<file path="src/rtl/i2c_pkg.sv">
// Shared FSM encoding and quarter-phase names for the I2C transfer scheduler.
package i2c_pkg;

  typedef enum logic [2:0] {
    IDLE     = 3'd0,
    START    = 3'd1,
    ADDR     = 3'd2,
    ADDR_ACK = 3'd3,
    DATA     = 3'd4,
    DATA_ACK = 3'd5,
    STOP     = 3'd6
  } state_t;

  localparam logic [1:0] Q_LOW_A  = 2'd0;
  localparam logic [1:0] Q_LOW_B  = 2'd1;
  localparam logic [1:0] Q_HIGH_A = 2'd2;
  localparam logic [1:0] Q_HIGH_B = 2'd3;

  // Round-robin successor of a requester index.
  function automatic int rr_next(input int idx, input int n);
    return (idx + 32'sd1) % n;
  endfunction

endpackage

</file>
<file path="src/rtl/i2c_rr_arbiter.sv">
// Combinational round-robin pick: first requester at or after ptr, wrapping.
module i2c_rr_arbiter #(
  parameter  int NREQ = 2,
  localparam int IDXW = $clog2(NREQ)
) (
  input  logic [NREQ-1:0] req,
  input  logic [IDXW-1:0] ptr,
  output logic [NREQ-1:0] win,
  output logic [IDXW-1:0] win_idx,
  output logic            any
);

  logic [IDXW-1:0] cand_s;
  logic [IDXW-1:0] idx_s;

  // Scan from the farthest slot back to ptr so the nearest requester is written last.
  always_comb begin
    idx_s  = ptr;
    cand_s = ptr;
    for (int k = NREQ - 1; k >= 0; k--) begin
      cand_s = IDXW'((int'(ptr) + k) % NREQ);
      idx_s  = req[cand_s] ? cand_s : idx_s;
    end
  end

  assign any     = |req;
  assign win_idx = idx_s;
  assign win     = any ? ({{(NREQ-1){1'b0}}, 1'b1} << idx_s) : {NREQ{1'b0}};

endmodule

</file>
<file path="src/rtl/i2c_xfer_scheduler.sv">
// Arbitrates NREQ requesters onto one I2C master and sequences single-byte
// transfers, advancing only on the SCL generator's quarter ticks.
module i2c_xfer_scheduler #(
  parameter  int NREQ = 2,
  localparam int IDXW = $clog2(NREQ)
) (
  input  logic              clk,
  input  logic              rst,
  input  logic [NREQ-1:0]   req,
  input  logic [NREQ*7-1:0] req_addr,
  input  logic [NREQ-1:0]   req_rw,
  input  logic [NREQ*8-1:0] req_wdata,
  output logic [NREQ-1:0]   grant,
  output logic [NREQ-1:0]   done,
  output logic [7:0]        rdata,
  output logic              ack_err,
  output logic              busy,
  input  logic              qtick,
  input  logic [1:0]        qphase,
  output logic              scl_ena,
  output logic              sda_oe,
  input  logic              sda_i
);
  import i2c_pkg::*;

  state_t          state_r, state_s;
  logic [NREQ-1:0] grant_r, grant_s, done_r, done_s;
  logic [IDXW-1:0] owner_r, owner_s, ptr_r, ptr_s;
  logic [6:0]      addr_r, addr_s;
  logic            rw_r, rw_s, err_r, err_s;
  logic [7:0]      wdata_r, wdata_s, shift_r, shift_s, rdata_r, rdata_s;
  logic [2:0]      bitcnt_r, bitcnt_s;
  logic            ack_err_r, ack_err_s, busy_r, busy_s;
  logic            scl_ena_r, scl_ena_s, sda_oe_r, sda_oe_s;
  logic [NREQ-1:0] arb_win_s;
  logic [IDXW-1:0] arb_idx_s;
  logic            arb_any_s;
  logic            reading_s;

  i2c_rr_arbiter #(.NREQ(NREQ)) u_arb (
    .req     (req),
    .ptr     (ptr_r),
    .win     (arb_win_s),
    .win_idx (arb_idx_s),
    .any     (arb_any_s)
  );

  assign reading_s = (state_r == DATA) && rw_r;

  // Next-state and datapath updates; nothing moves without a quarter tick except the done pulse.
  always_comb begin
    state_s   = state_r;
    grant_s   = grant_r;
    owner_s   = owner_r;
    addr_s    = addr_r;
    rw_s      = rw_r;
    wdata_s   = wdata_r;
    shift_s   = shift_r;
    bitcnt_s  = bitcnt_r;
    err_s     = err_r;
    rdata_s   = rdata_r;
    ack_err_s = ack_err_r;
    busy_s    = busy_r;
    scl_ena_s = scl_ena_r;
    sda_oe_s  = sda_oe_r;
    ptr_s     = ptr_r;
    done_s    = {NREQ{1'b0}};
    if (qtick) begin
      case (state_r)
        IDLE: begin
          if ((qphase == Q_HIGH_A) && arb_any_s) begin
            owner_s  = arb_idx_s;
            grant_s  = arb_win_s;
            addr_s   = req_addr[int'(arb_idx_s)*7 +: 7];
            rw_s     = req_rw[arb_idx_s];
            wdata_s  = req_wdata[int'(arb_idx_s)*8 +: 8];
            err_s    = 1'b0;
            busy_s   = 1'b1;
            sda_oe_s = 1'b1;
            state_s  = START;
          end else begin
            state_s = IDLE;
          end
        end
        START: begin
          if (qphase == Q_LOW_A) begin
            scl_ena_s = 1'b1;
            shift_s   = {addr_r, rw_r};
            bitcnt_s  = 3'd7;
            state_s   = ADDR;
          end else begin
            state_s = START;
          end
        end
        ADDR, DATA: begin
          case (qphase)
            Q_LOW_B:  sda_oe_s = reading_s ? 1'b0 : ~shift_r[7];
            Q_HIGH_A: shift_s  = reading_s ? {shift_r[6:0], sda_i} : shift_r;
            Q_HIGH_B: begin
              shift_s  = reading_s ? shift_r : {shift_r[6:0], 1'b0};
              bitcnt_s = (bitcnt_r == 3'd0) ? bitcnt_r : bitcnt_r - 3'd1;
              if (bitcnt_r == 3'd0) begin
                state_s = (state_r == ADDR) ? ADDR_ACK : DATA_ACK;
              end else begin
                state_s = state_r;
              end
            end
            default: shift_s = shift_r;
          endcase
        end
        ADDR_ACK: begin
          case (qphase)
            Q_LOW_B:  sda_oe_s = 1'b0;
            Q_HIGH_A: err_s    = err_r | sda_i;
            Q_HIGH_B: begin
              // A NACKed address skips the data byte entirely.
              state_s  = err_r ? STOP : DATA;
              shift_s  = err_r ? shift_r : wdata_r;
              bitcnt_s = 3'd7;
            end
            default: err_s = err_r;
          endcase
        end
        DATA_ACK: begin
          case (qphase)
            Q_LOW_B:  sda_oe_s = 1'b0;
            Q_HIGH_A: err_s    = rw_r ? err_r : (err_r | sda_i);
            Q_HIGH_B: begin
              rdata_s = rw_r ? shift_r : rdata_r;
              state_s = STOP;
            end
            default: err_s = err_r;
          endcase
        end
        STOP: begin
          case (qphase)
            Q_LOW_B:  sda_oe_s  = 1'b1;
            Q_HIGH_A: scl_ena_s = 1'b0;
            Q_HIGH_B: begin
              sda_oe_s  = 1'b0;
              done_s    = grant_r;
              ack_err_s = err_r;
              grant_s   = {NREQ{1'b0}};
              busy_s    = 1'b0;
              ptr_s     = IDXW'(rr_next(int'(owner_r), NREQ));
              state_s   = IDLE;
            end
            default: sda_oe_s = sda_oe_r;
          endcase
        end
        default: state_s = IDLE;
      endcase
    end else begin
      state_s = state_r;
    end
  end

  // All state and outputs are registered; rst drops straight to idle without a STOP.
  always_ff @(posedge clk) begin
    if (rst) begin
      state_r   <= IDLE;
      grant_r   <= {NREQ{1'b0}};
      done_r    <= {NREQ{1'b0}};
      owner_r   <= {IDXW{1'b0}};
      ptr_r     <= {IDXW{1'b0}};
      addr_r    <= 7'd0;
      rw_r      <= 1'b0;
      wdata_r   <= 8'd0;
      shift_r   <= 8'd0;
      bitcnt_r  <= 3'd0;
      err_r     <= 1'b0;
      rdata_r   <= 8'd0;
      ack_err_r <= 1'b0;
      busy_r    <= 1'b0;
      scl_ena_r <= 1'b0;
      sda_oe_r  <= 1'b0;
    end else begin
      state_r   <= state_s;
      grant_r   <= grant_s;
      done_r    <= done_s;
      owner_r   <= owner_s;
      ptr_r     <= ptr_s;
      addr_r    <= addr_s;
      rw_r      <= rw_s;
      wdata_r   <= wdata_s;
      shift_r   <= shift_s;
      bitcnt_r  <= bitcnt_s;
      err_r     <= err_s;
      rdata_r   <= rdata_s;
      ack_err_r <= ack_err_s;
      busy_r    <= busy_s;
      scl_ena_r <= scl_ena_s;
      sda_oe_r  <= sda_oe_s;
    end
  end

  assign grant   = grant_r;
  assign done    = done_r;
  assign rdata   = rdata_r;
  assign ack_err = ack_err_r;
  assign busy    = busy_r;
  assign scl_ena = scl_ena_r;
  assign sda_oe  = sda_oe_r;

endmodule

</file>
<file path="config.mk">
export PLATFORM = ihp-sg13g2
export DESIGN_NAME = i2c_xfer_scheduler
export DESIGN_NICKNAME = d
export VERILOG_FILES = /design/src/rtl/i2c_pkg.sv /design/src/rtl/i2c_rr_arbiter.sv /design/src/rtl/i2c_xfer_scheduler.sv
export SDC_FILE = /design/constraint.sdc
export NUM_CORES = 1
export LEC_CHECK = 0
export BUFFER_PORTS_ARGS = -buffer_cell sg13g2_buf_2
export CAP_MARGIN = 5
export CELL_PAD_IN_SITES_DETAIL_PLACEMENT = 1
export CELL_PAD_IN_SITES_GLOBAL_PLACEMENT = 1
export CORE_MARGIN = 24
export CORE_UTILIZATION = 44
export DETAILED_ROUTE_END_ITERATION = 16
export PLACE_DENSITY_LB_ADDON = 0.1
export RECOVER_POWER = 50
export REMOVE_ABC_BUFFERS = 1
export SYNTH_ARGS = -nofsm -noshare
export SYNTH_HDL_FRONTEND = slang
export SYNTH_HIERARCHICAL = 1
export SYNTH_SLANG_ARGS = --single-unit
</file>
<file path="constraint.sdc">
create_clock -name clk -period 1.3 [get_ports clk]
set_input_delay 0.065 -clock clk [delete_from_list [all_inputs] [get_ports clk]]
set_output_delay 0.065 -clock clk [all_outputs]
set_load 0.01 [all_outputs]
</file>
# After elaboration in Yosys (flattened, before gate mapping)
# Index checks and enable logic that the tools add are counted.
# Widths: inputs -> output; s select.
[classes] addsub=3 mul=1 order_cmp=3 n_eq_ne=28 shifts=3 n_mux=50 bitwise_logic=5 reduce_logical=24
[ops] operator="$mux 8" count=5
[ops] operator="$mux 3" count=10
[ops] operator="$ne 2x2->1 const B" count=14
[ops] operator="$pmux 8 s3" count=1
[ops] operator="$reduce_and 6->1" count=4
[ops] operator="$mux 1" count=20
[ops] operator="$pmux 3 s6" count=1
[ops] operator="$pmux 8 s2" count=1
[ops] operator="$shiftx 16x5->8" count=1
[ops] operator="$shiftx 14x5->7" count=1
[ops] operator="$ne 3x3->1 const B" count=4
[ops] operator="$reduce_and 4->1" count=3
[ops] operator="$mux 2" count=5
[ops] operator="$eq 3x3->1 const B" count=3
[ops] operator="$pmux 3 s3" count=1
[ops] operator="$reduce_and 8->1" count=1
[ops] operator="$eq 3x2->1 const B" count=2
[ops] operator="$logic_not 3->1" count=2
[ops] operator="$lt 1x2->1 const B" count=3
[ops] operator="$pmux 1 s2" count=3
[ops] operator="$reduce_and 3->1" count=2
[ops] operator="$reduce_bool 3->1" count=2
[ops] operator="$reduce_or 2->1" count=3
[ops] operator="$eq 2x2->1 const B" count=2
[ops] operator="17 further kinds" count=23
[totals] regBits=49

# Longest topological paths before layout
# Gate-level depths: netlist of run 1.
[logic_depth] word_depth=9 ltp_mapped=9

# Hierarchy
# The synthesis of run 1 kept the hierarchy.
[by_module_without_submodules] mod="i2c_xfer_scheduler" n_inst=1 cells_per_inst=374 area_each_um2=5415.9 seq_area_each_um2=2400.5
[by_module_without_submodules] mod="i2c_rr_arbiter" n_inst=1 cells_per_inst=8 area_each_um2=74.4 seq_area_each_um2=0.0

# Least setup slack after synthesis of run 1
# Ideal clock, no wire load.
[synth_timing] kind="reg2reg" start="register state_r[0]" end="register wdata_r[7]" setup_time_ps=124 arrival_ps=1070 required_ps=1176 path_slack_ps=106 path_stages_with_launch=8 path_buffers=2 synth_period_minus_slack_ps=1194 path_cell_list="dfrbpq_1 > buf_8 > or2_2 > nor4_2 > buf_8 > nand2_1 > o21ai_1 > nor2_1"
[synth_via] elab_chain_cells=2
[synth_rtl] item="from (decl)" line="i2c_xfer_scheduler.sv:26" text="state_t state_r, state_s;"
[synth_rtl] item="from (signal assigned)" line="i2c_xfer_scheduler.sv:178" text="state_r <= state_s;"
[synth_rtl] item="$logic_not 3->1" line="i2c_xfer_scheduler.sv:69" text="case (state_r)"
[synth_rtl] item="$reduce_and 3->1 (no line)"
[synth_rtl] item="to (signal assigned)" line="i2c_xfer_scheduler.sv:185" text="wdata_r <= wdata_s;"
[synth_rtl] item="to (decl)" line="i2c_xfer_scheduler.sv:31" text="logic [7:0] wdata_r, wdata_s, shift_r, shift_s, rdata_r, rdata_s;"
# Every way passes these cells.
# A chain may end at the register's enable or synchronous reset.

# Worst setup path in the final report of run 1
[layout_timing] start="register state_r[1]" end="register shift_r[5]"
[layout_via] elab_chain_cells=4
[layout_rtl] item="$eq 3x3->1 or $eq 3x2->1 (tied branches)" line="i2c_xfer_scheduler.sv:48, i2c_xfer_scheduler.sv:69"
[layout_rtl] item="$reduce_or 2->1 or $logic_and 1x1->1 (tied branches)" line="i2c_xfer_scheduler.sv:69, i2c_xfer_scheduler.sv:48"
[layout_rtl] item="$ne 3x3->1 (no line) or $reduce_bool 3->1 (tied branches)"
[layout_rtl] item="$reduce_and 8->1 (no line)"
[layout_rtl] item="to (signal assigned)" line="i2c_xfer_scheduler.sv:186" text="shift_r <= shift_s;"
[layout_rtl] item="to (decl)" line="i2c_xfer_scheduler.sv:31"
# Several ways; a longest one is shown, not always the timed one.

==> results of run 1 <==
-- cell families after synthesis --
kind of cell / after synthesis / synth area share
AOI/OAI and AO/OA: 115 / 0.1946
xor gates and xnor gates: 1 / 0.002644
buffers and inverters: 42 / 0.07832
DFF: 49 / 0.4372
muxes: 4 / 0.01322
other: 1 / 0.001322
and+or+nand+nor: 170 / 0.2726
-- power groups by stage --
stage	Clock (mW)	Sequential, mW	Combinational, mW
2_1_floorplan	0	2.13	0.164
4_1_cts	0.652	2.10	0.314
6_report	0.624	2.10	0.321
3_3_place_gp	0	2.13	0.300
3_5_place_dp	0	2.13	0.313
5_1_grt	0.711	2.10	0.360
-- cell type report --
cell class | count | share of cell area
multi-input combinational | 290 | 0.4032
tie | 49 | 0.05398
clock inverter | 7 | 0.005784
timing repair buffer | 109 | 0.1424
inverter | 12 | 0.009915
clock buffer | 9 | 0.01983
sequential | 49 | 0.3649
-- worst register-to-register path, stage delays in order, from the launching register on --
cell and delay, ns:
dfrbpq_2 0.23, buf_4 0.13, xor2_1 0.17, buf_2 0.14, buf_8 0.08, nor2_1 0.03, a21oi_1 0.08, nand4_1 0.14
a21oi_1 0.10
-- cell usage after synthesis --
library cell,number
a22oi_1,3
nor4_2,1
nand2_1,35
buf_2,2
dlygate4sd2_1,1
buf_4,3
and2_1,7
nor2b_1,23
nor2_1,38
dfrbpq_1,49
nor4_1,3
a221oi_1,1
buf_1,17
or2_2,3
nand2b_1,6
tiehi,1
or4_1,1
nand4_1,12
inv_1,12
nor3_1,13
a21oi_1,54
xor2_1,1
nand3_1,15
and3_1,4
o21ai_1,53
or2_1,2
mux2_1,4
a21o_1,4
nand3b_1,4
buf_8,7
nor2_2,2
or3_1,1
-- cells in the final DEF (no fill, tap or decap), types with 2 or more instances in the layout --
cell,synthesis,final
a21o_1,4,4
a21oi_1,54,54
a22oi_1,3,3
and2_1,7,7
and3_1,4,3
buf_1,17,58
buf_2,2,46
buf_4,3,11
buf_8,7,3
dfrbpq_1,49,47
dfrbpq_2,0,2
inv_1,12,19
mux2_1,4,4
nand2_1,35,35
nand2b_1,6,6
nand3_1,15,15
nand3b_1,4,4
nand4_1,12,12
nor2_1,38,38
nor2_2,2,2
nor2b_1,23,22
nor3_1,13,13
nor4_1,3,3
o21ai_1,53,53
or2_1,2,2
or2_2,3,3
tiehi,1,49
-- path summary, 6_finish.rpt --
path         startpoint    endpoint  slack [ns]  cells past startpoint
min reg2reg    grant[1]     done[1]        0.29                      2
max reg2reg  state_r[1]  shift_r[5]        0.07                      8
min               qtick  state_r[2]        0.06                      3
max          state_r[1]  shift_r[5]        0.07                      8
-- sequential cells by signal (all words and copies together), names as in the netlist --
register and flops:
rdata 8, shift_r 8, wdata_r 8, addr_r 7
bitcnt_r 3, state_r 3, done 2, grant 2
ack_err 1, busy 1, err_r 1, owner_r 1
ptr_r 1, rw_r 1, scl_ena 1, sda_oe 1
-- per-stage QoR --
stage | instances | util | TNS [ns] | hold slack [ns]
2_1_floorplan | 400 | - | -9.303 | 0.1177
3_3_place_gp | 504 | 0.5431 | 0 | 0.2784
3_5_place_dp | 504 | 0.5431 | 0 | 0.2821
4_1_cts | 520 | 0.5576 | 0 | 0.03720
5_1_grt | 525 | 0.5590 | -0.04889 | 0.03109
6_report | 525 | 0.5590 | 0 | 0.05607
-- routing by layer --
layer | track usage | wire, um
Metal2 | 0.1712 | 6631
Metal3 | 0.1062 | 5481
Metal4 | 0.0005240 | 324
Metal5 | 0 | 34
-- what timing repair did --
| item | CTS | global route |
|---|---|---|
| gates resized for setup | 1 | 5 |
| pin swaps | 0 | 5 |
| setup endpoints to repair | 2 | 17 |
| hold buffers | 0 | 0 |
| setup buffers | 0 | 5 |
| endpoints found under the hold margin | 0 | 0 |
==> run summary, run 1 <==
• finished clean — outcome
• 462.0 nW/um^2 — total power density per cell area
• 2404 um^2 — sequential cell area in the final layout
• 3.044 mW — overall power
• register — startpoint class of the critical path
• 11,790 um^2 — area inside the core boundary
• 20,250 um — first-pass GRT wire length
• 49 — total number of clock tree sinks
• 159.7 um — horizontal die dimension
• 3 — crit path buf inv count
• buf_4, xor2_1, buf_2, buf_8, nor2_1, a21oi_1, nand4_1, a21oi_1 — ordered list of cells on the worst path
• 560 — Net count, final
• 9 — maximum number of pins on one net before global-route repair
• 0.1333 — share of post-route cells with drive strength above 1
• 25,510 um^2 — Die Outline Area
• 0.4372 — sequential fraction of the synthesis area
• 3,152 — via count of the first global-routing pass
• 813.6 MHz — highest achievable clock rate
• 5.709 — via/cell ratio
• 0 — GR Overflow Total
• 1.40 ns — Worst Path Required
• 4 — TritonRoute pass-1 iters
• 3 — number of H-tree branching levels
• 0.4372 — area fraction of the dominant cell type after synthesis
• 9 — total clock buffers created by CTS
• 1.33 ns — data arrival time of the critical path
• 12,470 um — routed wire length
• 0.9455 — part of the cycle the worst path needs
• 0.5011 — gpl congestion
• 32 — unique cell type count in the Yosys netlist
• 0 — number of nets with antenna violations after detailed routing
• 0.23 ns — clock latency on the worst-skew pair
• 875 — number of filler cells placed in the layout
• 294.0 nW — static leakage power
• 0.205 — Clk network pwr share
• reg2reg — critical path type
• buffers and inverters — crit-path leading delay family
• register — element type at the critical path end
• 56 — top-level I/O count
• 1.229 ns — final critical path time including I/O delays and setup
• 0.07083 ns — crit path setup slack, layout
• 0 — final routed DRC violation total
• 0 — Fin. Hold Viols
• 0 — fin. max-slew vios
• 175 — violation count after the first detailed-route iteration
• 0.5546 mW — Sw Pwr
• 0.1822 — switching share of power
• 14.37 um^2 — Avg Synthesized Cell Area
• in2reg — worst min-delay path class
• 2.489 mW — Int Pwr
• 23.75 um — per-cell routed wire length
• 0 — number of violations of the max-capacitance limit
• 0.009195 ns — Post-Route Skew
• a21oi_1 — Critical Path Most Common Cell
• 10,200 um — HPWL Detailed
• 2656 um^2 — area of the multi-input gates
• 28 — number of core rows
• 55 — PortBufs
• 0.23 ns — largest stage delay on the critical path
• 0 — antenna fix cells
• 0 — # setup viols final
• 5.868 mV — VDD IR max
• dfrbpq_1 44%, a21oi_1 8.9%, o21ai_1 8.8%, nor2_1 5.0%, nand2_1 4.6% — leading cell types by total area after synthesis
• 382 — number of standard cells after synthesis
• 0 — number of max-fanout violations in the final report
• 8 — crit path max fanout
• 0.06 ns — clock slew at the register clock pins of the worst setup and hold paths
• 0.06765 — total global routing track utilization
• 0.690 — Sequential Power Share
• 6588 um^2 — post-route cell area
• 0.3096 ns — Worst Max-Slew Pin Slew
• 0 — well tap count
• built — clock tree from TritonCTS
• 2,997 — number of vias after detailed routing
• 0.01746 ns — pre-CTS setup slack
• 159.7 um — height of the die
• 4 — Synth warnings
• 0 — antenna violations before repair
• 0.8765 — Max-slew headroom
• dfrbpq_2 — CP max stage cell
• 5490 um^2 — area of the mapped netlist
• 19.99% — area growth from synthesis to layout
• 0.4658 — initial core utilization
• dfrbpq_1 — Synth area leader
• 2 — maximum clock insertion buffer count
• 49 — Seq cells post-synth
• buf_4 — Root Driver
• 0.105 — Comb power frac
• 6401 um^2 — instance area after placement
(Power assumes the default switching activity.)
==> run 2, diff against run 1 <==
--- a/config.mk
+++ b/config.mk
@@ -5,12 +5,14 @@
 export SDC_FILE = /design/constraint.sdc
 export NUM_CORES = 1
 export LEC_CHECK = 0
+export ABC_AREA = 1
 export BUFFER_PORTS_ARGS = -buffer_cell sg13g2_buf_2
 export CAP_MARGIN = 5
 export CELL_PAD_IN_SITES_DETAIL_PLACEMENT = 1
 export CELL_PAD_IN_SITES_GLOBAL_PLACEMENT = 1
-export CORE_MARGIN = 24
-export CORE_UTILIZATION = 44
+export CORE_MARGIN = 20
+export CORE_UTILIZATION = 43
+export CTS_CLUSTER_DIAMETER = 200
 export DETAILED_ROUTE_END_ITERATION = 16
 export PLACE_DENSITY_LB_ADDON = 0.1
 export RECOVER_POWER = 50
==> run 2 against run 1 <==
  * Die area decreased by 12%
  * Hold slack worse by 0.015 ns
  * Clock skew rose by 0.0011 ns
  * Clock-buffer cell count did not move
  * Fmax rose by 2.2%
==> run summary, run 2 <==
• built — clock tree from TritonCTS
• 1.42 ns — Worst Path Required, +0.02 ns
• 5198 um^2 — area of the mapped netlist, -5.3%
• 21.12 um — per-cell routed wire length, -11%
• 0.4618 — sequential fraction of the synthesis area, +0.02456
• 831.8 MHz — highest achievable clock rate, +2.2%
• 3 — worst hold stages, unchanged
• 0 — fin. max-slew vios, unchanged
• 672.4 nW/um^2 — total power density per cell area, +46%
• reg2reg — critical path type
• 1.202 ns — final critical path time including I/O delays and setup, -0.02702 ns
• 22.30% — area growth from synthesis to layout
• in2reg — worst min-delay path class
• 55 — PortBufs, unchanged
• 9 — maximum number of pins on one net before global-route repair, unchanged
• 11,050 um — routed wire length, -11%
• 0 — number of max-fanout violations in the final report, unchanged
• 0.01026 ns — Post-Route Skew, +0.001061 ns
• 6.882 mV — VDD IR max, +17%
• 13.64 um^2 — Avg Synthesized Cell Area, -5.1%
• 49 — total number of clock tree sinks, unchanged
• 0.2750 — switching share of power, +0.09274
• 4 — TritonRoute pass-1 iters, unchanged
• 0 — Fin. Hold Viols, unchanged
• 17,500 um — first-pass GRT wire length, -14%
• register — element type at the critical path end
• 22,490 um^2 — Die Outline Area, -12%
• 28 — number of core rows, unchanged
• 0.06949 — total global routing track utilization, +0.001835
• state_r[1] — reg2reg start
• dfrbpq_1 46%, a21oi_1 10%, nand2_1 10%, o21ai_1 6.8%, nor2b_1 5.8% — leading cell types by total area after synthesis
• 0.4488 — initial core utilization, -0.01705
• 0.09785 ns — crit path setup slack, layout, +0.02702 ns
• 72 x nand2_1, 59 x a21oi_1, 49 x tiehi, 48 x buf_1, 46 x dfrbpq_1 — most frequent cells in the layout
• 150.0 um — height of the die, -6.1%
• 0.24 ns — clock latency on the worst-skew pair, about the same
• 195 — violation count after the first detailed-route iteration, +11%
• 1.175 mW — Sw Pwr, +110%
• 11,580 um^2 — area inside the core boundary, -1.7%
• 2 — maximum clock insertion buffer count, unchanged
• 0.583 — Sequential Power Share, -0.107
• 8 — crit path max fanout, unchanged
• 24 — unique cell type count in the Yosys netlist, -25%
• dfrbpq_1 — Synth area leader
• 0 — final routed DRC violation total, unchanged
• 0 — GR Overflow Total, unchanged
• 0.148 — Clk network pwr share, -0.057
• buf_4 — Root Driver
• register — startpoint class of the critical path
• 150.0 um — horizontal die dimension, -6.1%
• nand2_1 — most instantiated library cell after synthesis
• 0.1415 — share of post-route cells with drive strength above 1, +0.008158
• finished clean — outcome
• dfrbpq_1 — Most used DFF post-synth
• 878 — number of filler cells placed in the layout, +0.34%
• 0 — well tap count, unchanged
• 1.33 ns — data arrival time of the critical path, about the same
• 0.269 — Comb power frac, +0.164
• 0.9247 — part of the cycle the worst path needs, -0.02078
• state_r[2] — end of the worst register-to-register path
• 0.4618 — area fraction of the dominant cell type after synthesis, +0.02456
• 8 — Register-to-Register Path Depth, unchanged
• 0 — number of violations of the max-capacitance limit, unchanged
• 8939 um — HPWL Detailed, -12%
• 0.06 ns — clock slew at the register clock pins of the worst setup and hold paths, about the same
• 558 — Net count, final, -0.36%
• 296.4 nW — static leakage power, +0.81%
• 3.099 mW — Int Pwr, +25%
• 0 — number of nets with antenna violations after detailed routing, unchanged
• 0 — antenna fix cells, unchanged
• 55 um — Metal4 routed WL, -83%
• 2,802 — via count of the first global-routing pass, -11%
• 0.8878 — Max-slew headroom, +0.01128
• nand2_1 — most common cell after layout, fill and taps aside
• 0 — # setup viols final, unchanged
• req_addr[9] — launch point of the worst hold path
• 5.124 — via/cell ratio, -10%
• 381 — number of standard cells after synthesis, -0.26%
• 0 ns — Post-Route Setup TNS, unchanged
• 0.1 ns — r2r setup slk, +0.03 ns
• 0.2813 ns — Worst Max-Slew Pin Slew, -0.02829 ns
• 49 — Seq cells post-synth, unchanged
• 0.05034 ns — pre-CTS setup slack, +0.03287 ns
• 9 — total clock buffers created by CTS, unchanged
• 56 — top-level I/O count, unchanged
• 73 x nand2_1, 59 x a21oi_1, 49 x dfrbpq_1 — most used standard cells in the synthesized netlist
• 0.5372 — gpl congestion, +7.2%
• 3 — number of H-tree branching levels, unchanged
• 6180 um — length of routed wiring on Metal2, -6.8%
• 4811 um — Metal3 layer wire length in the routed design, -12%
• addr_r[2] — hold worst-path end
• 4 — Synth warnings, unchanged
• 0 — antenna violations before repair, unchanged
• 2,680 — number of vias after detailed routing, -11%
-- run 2: changes by cell type after synthesis, moves of 4 or more --
cell	change
inv_1	+21
and2_1	-7
nand2_1	+38
nor3_1	-8
a21oi_1	+5
a21o_1	-4
buf_1	-10
mux2_1	-4
o21ai_1	-14
nand4_1	-10
nand2_2	+7
nor2b_1	+10
nor2_1	-7
-- run 2: final cells by class --
type	count	area (um^2)	share of cell area
Clock inverter	7	38.10	0.005993
Clock buffer	9	130.6	0.02055
Inverter	37	212.3	0.03339
Timing Repair Buffer	93	812.9	0.1279
Sequential cell	49	2406	0.3784
Multi-Input combinational cell	279	2402	0.3779
Tie cell	49	355.6	0.05594
-- run 2: worst max path at each step --
stage | from | cells after the start | endpoint
6_report | state_r[1] | 8 | state_r[2]
5_1_grt | state_r[2] | 9 | shift_r[3]
4_1_cts | state_r[1] | 7 | shift_r[7]
3_5_place_dp | state_r[1] | 7 | shift_r[5]
3_3_place_gp | state_r[1] | 7 | shift_r[5]
2_1_floorplan | ptr_r | 4 | addr_r[0]
-- run 2: through the flow --
step | area [um^2] | hold slack [ns] | utilization | power [mW] | std cells
floorplan | 5360 | 0.1177 | - | 3.251 | 414
global placement | 6127 | 0.2363 | 0.5290 | 3.561 | 498
detailed placement | 6127 | 0.2430 | 0.5290 | 3.615 | 498
CTS | 6312 | 0.03113 | 0.5450 | 4.248 | 515
global route | 6358 | 0.03102 | 0.5489 | 4.533 | 523
finish | 6358 | 0.04081 | 0.5489 | 4.275 | 523
-- run 2: cell families after synthesis --
logic type	after synthesis	share of synthesized area
flops	49	0.4618
other cells	1	0.001396
buf+inv	52	0.07679
compound gates	98	0.1710
xor+xnor	1	0.002792
simple gates	180	0.2862
-- run 2: worst max-delay path, stage by stage, from the launching register on --
cell and delay (ns):
dfrbpq_2 0.25, xor2_1 0.23, nand3_1 0.21, nand2_1 0.10, nor2_1 0.07, nand2_2 0.06
buf_1 0.08, nor2b_1 0.03, nor2_1 0.05
-- run 2: metal layers --
layer   vias to the layer above  part of all wire  global-route usage
Metal5                        -                 0                   0
Metal4                        0            0.0050                   0
Metal3                        8              0.44              0.1080
Metal2                     1167              0.56              0.1782
Metal1                     1505                 -                   -
-- run 2: power by group through the flow --
| stage | combinational [mW] | sequential, mW | clock [mW] |
|---|---|---|---|
| after floorplan | 0.760 | 2.49 | 0 |
| after global placement | 1.05 | 2.51 | 0 |
| after detailed placement | 1.10 | 2.52 | 0 |
| after CTS | 1.10 | 2.49 | 0.658 |
| after global routing | 1.31 | 2.51 | 0.719 |
| final | 1.15 | 2.49 | 0.634 |
-- run 2: repair_timing --
| action | 4_1_cts | 5_1_grt |
|---|---|---|
| endpoints found under the hold margin | 4 | 0 |
| setup endpoints to repair | 0 | 33 |
| hold buffers | 1 | 0 |
| resized for setup | 0 | 7 |
| setup buffers | 0 | 8 |
==> run 3, diff against run 2 <==
--- a/config.mk
+++ b/config.mk
@@ -14,6 +14,7 @@
 export CORE_UTILIZATION = 43
 export CTS_CLUSTER_DIAMETER = 200
 export DETAILED_ROUTE_END_ITERATION = 16
+export GPL_TIMING_DRIVEN = 0
 export PLACE_DENSITY_LB_ADDON = 0.1
 export RECOVER_POWER = 50
 export REMOVE_ABC_BUFFERS = 1
==> run 3 against run 2 <==
  * Clock-buffer cell count is the same
  * Worst setup slack lost 0.076 ns
  * Sequential share of layout area shrank 0.26 points
  * Largest cell class is now multi-input combinational cells
  * Wire length grew 7.7%
  * Hold slack gained 0.0011 ns
  * Combinational power grew 9%
  * Cell count grew 0.76%
  * First-iteration DRC count shrank 10%
  * Core utilization grew 0.38 points
  * Clock skew grew 0.0018 ns
  * Non-clock buffer count grew 4
  * Final area grew 0.68%
==> run summary, run 3 (synthesis results as in run 2) <==
• 11 — Register-to-Register Path Depth, +3
• 8777 um — HPWL Detailed, -1.8%
• 0 — final routed DRC violation total, unchanged
• 8 — crit path max fanout, unchanged
• 0 — Metal4 Resource Use GR, unchanged
• 56 — top-level I/O count, unchanged
• 0.9832 — part of the cycle the worst path needs, +0.05848
• 69 x nand2_1, 59 x a21oi_1, 49 x tiehi, 47 x buf_1, 46 x dfrbpq_1 — most frequent cells in the layout
• 5.285 — via/cell ratio, +3.1%
• 0 — Fin. Hold Viols, unchanged
• built — clock tree from TritonCTS
• 0 — # setup viols final, unchanged
• 0 — number of violations of the max-capacitance limit, unchanged
• 175 — violation count after the first detailed-route iteration, -10%
• 22.57 um — per-cell routed wire length, +6.9%
• finished clean — outcome
• 0.4488 — initial core utilization, unchanged
• 9 — maximum number of pins on one net before global-route repair, unchanged
• 0.06 ns — clock slew at the register clock pins of the worst setup and hold paths, about the same
• 0.07320 — total global routing track utilization, +0.003717
• 55 — PortBufs, unchanged
• 1.42 ns — Worst Path Required, about the same
• 2406 um^2 — sequential cell area in the final layout, unchanged
• 291.7 nW — static leakage power, -1.6%
• 49 — total number of clock tree sinks, unchanged
• 872 — number of filler cells placed in the layout, -0.68%
• 1.278 ns — final critical path time including I/O delays and setup, +0.07602 ns
• 2420 um^2 — area of the multi-input gates, +0.76%
• 0.1613 — share of post-route cells with drive strength above 1, +0.01980
• 5.006 mV — VDD IR max, -27%
• 0 — GR Overflow Total, unchanged
• reg2reg — critical path type
• 28 — number of core rows, unchanged
• 11,580 um^2 — area inside the core boundary, unchanged
• 782.4 MHz — highest achievable clock rate, -5.9%
• 0.24 ns — clock latency on the worst-skew pair, about the same
• 562 — Net count, final, +0.72%
• 0.5345 — gpl congestion, -0.50%
• 0.1859 — GR Metal2 Demand/Resource, +0.007710
• 2 — maximum clock insertion buffer count, unchanged
• 0.2419 ns — Worst Max-Slew Pin Slew, -0.03936 ns
• Metal2 — most congested layer reported by global routing
• 2,785 — number of vias after detailed routing, +3.9%
• 3 — worst hold stages, unchanged
• 0 — antenna violations before repair, unchanged
• register — startpoint class of the critical path
• 150.0 um — height of the die, unchanged
• 0.5526 — final core utilization, +0.003760
• 4.378 mW — overall power, +2.4%
• 0.1152 — Metal3 track demand over resource, +0.007169
• 0 — well tap count, unchanged
• 22,490 um^2 — Die Outline Area, unchanged
• 0 — number of nets with antenna violations after detailed routing, unchanged
• buf_4 — Root Driver
• 683.9 nW/um^2 — total power density per cell area, +1.7%
• 0 — antenna fix cells, unchanged
• nand2_1 — most common cell after layout, fill and taps aside
• 150.0 um — horizontal die dimension, unchanged
• 0.01203 ns — Post-Route Skew, +0.001776 ns
• 0 ns — Post-Route Setup TNS, unchanged
• in2reg — worst min-delay path class
• 18,320 um — first-pass GRT wire length, +4.7%
• 2,968 — via count of the first global-routing pass, +5.9%
• 0 — number of max-fanout violations in the final report, unchanged
• register — element type at the critical path end
• true — RSZ-0062 raised after global routing
• 3 — number of H-tree branching levels, unchanged
• 1.39 ns — data arrival time of the critical path, +0.06 ns
• 0.9035 — Max-slew headroom, +0.01570
• 9 — total clock buffers created by CTS, unchanged
• 11,900 um — routed wire length, +7.7%
• 0.04194 ns — smallest hold slack, +0.001129 ns
• 5 — TritonRoute pass-1 iters, +1
• 0 — fin. max-slew vios, unchanged
• 23.14% — area growth from synthesis to layout
run 3: cell types whose count changed in the layout (fill, tap and decap cells not counted), sizes merged:
cell  delta
buf      +4
run 3: what timing repair did:
item | CTS | global route
endpoints found under the setup margin | 26 | 30
pin swaps | 5 | 7
endpoints found under the hold margin | 5 | 0
resized for setup | 10 | 15
hold buffers | 1 | 0
setup buffers | 6 | 11
run 3: metrics by stage:
step	instances	setup WS [ns]	instance area, um^2
after CTS	516	0.02673	6287
final	527	0.02182	6401
after detailed placement	494	-0.2680	6040
after global routing	527	-0.07908	6401
after floorplan	414	0.02222	5360
after global placement	469	-0.2996	5859
run 3: worst max-delay path, cell delays in order, from the launching register on:
cell,delay (ns)
dfrbpq_2,0.23
buf_4,0.13
nand3_1,0.15
buf_2,0.13
nand2_1,0.04
nand2_2,0.08
nand2_1,0.08
nor2_2,0.06
nand2_2,0.06
buf_1,0.07
nor2_1,0.03
nor2_1,0.08
run 3: area by class of cell:
type                            instances  area share
Sequential cell                        49      0.3758
Tie cell                               49     0.05556
Timing Repair Buffer                   97      0.1310
Clock buffer                            9     0.02041
Multi-Input combinational cell        279      0.3781
Clock inverter                          7    0.005952
Inverter                               37     0.03316
run 3: path summary, 6_finish.rpt:
kind | from | endpoint | slack [ns]
worst min-delay path | req_wdata[13] | wdata_r[5] | 0.04
worst min register to register | rdata[0] | rdata[0] | 0.29
worst max register to register | state_r[0] | state_r[1] | 0.02
worst max-delay path | state_r[0] | state_r[1] | 0.02
run 3: routing by layer:
| metal | vias to the layer above | wire, um |
|---|---|---|
| Metal1 | 1515 | - |
| Metal2 | 1236 | 6597 |
| Metal3 | 34 | 5092 |
| Metal4 | 0 | 206 |
| Metal5 | - | 0 |
run 3: where the power goes:
part	internal (mW)	switching [mW]
logic	0.500	0.752
registers	2.37	0.107
clock network	0.272	0.372
total	3.15	1.23
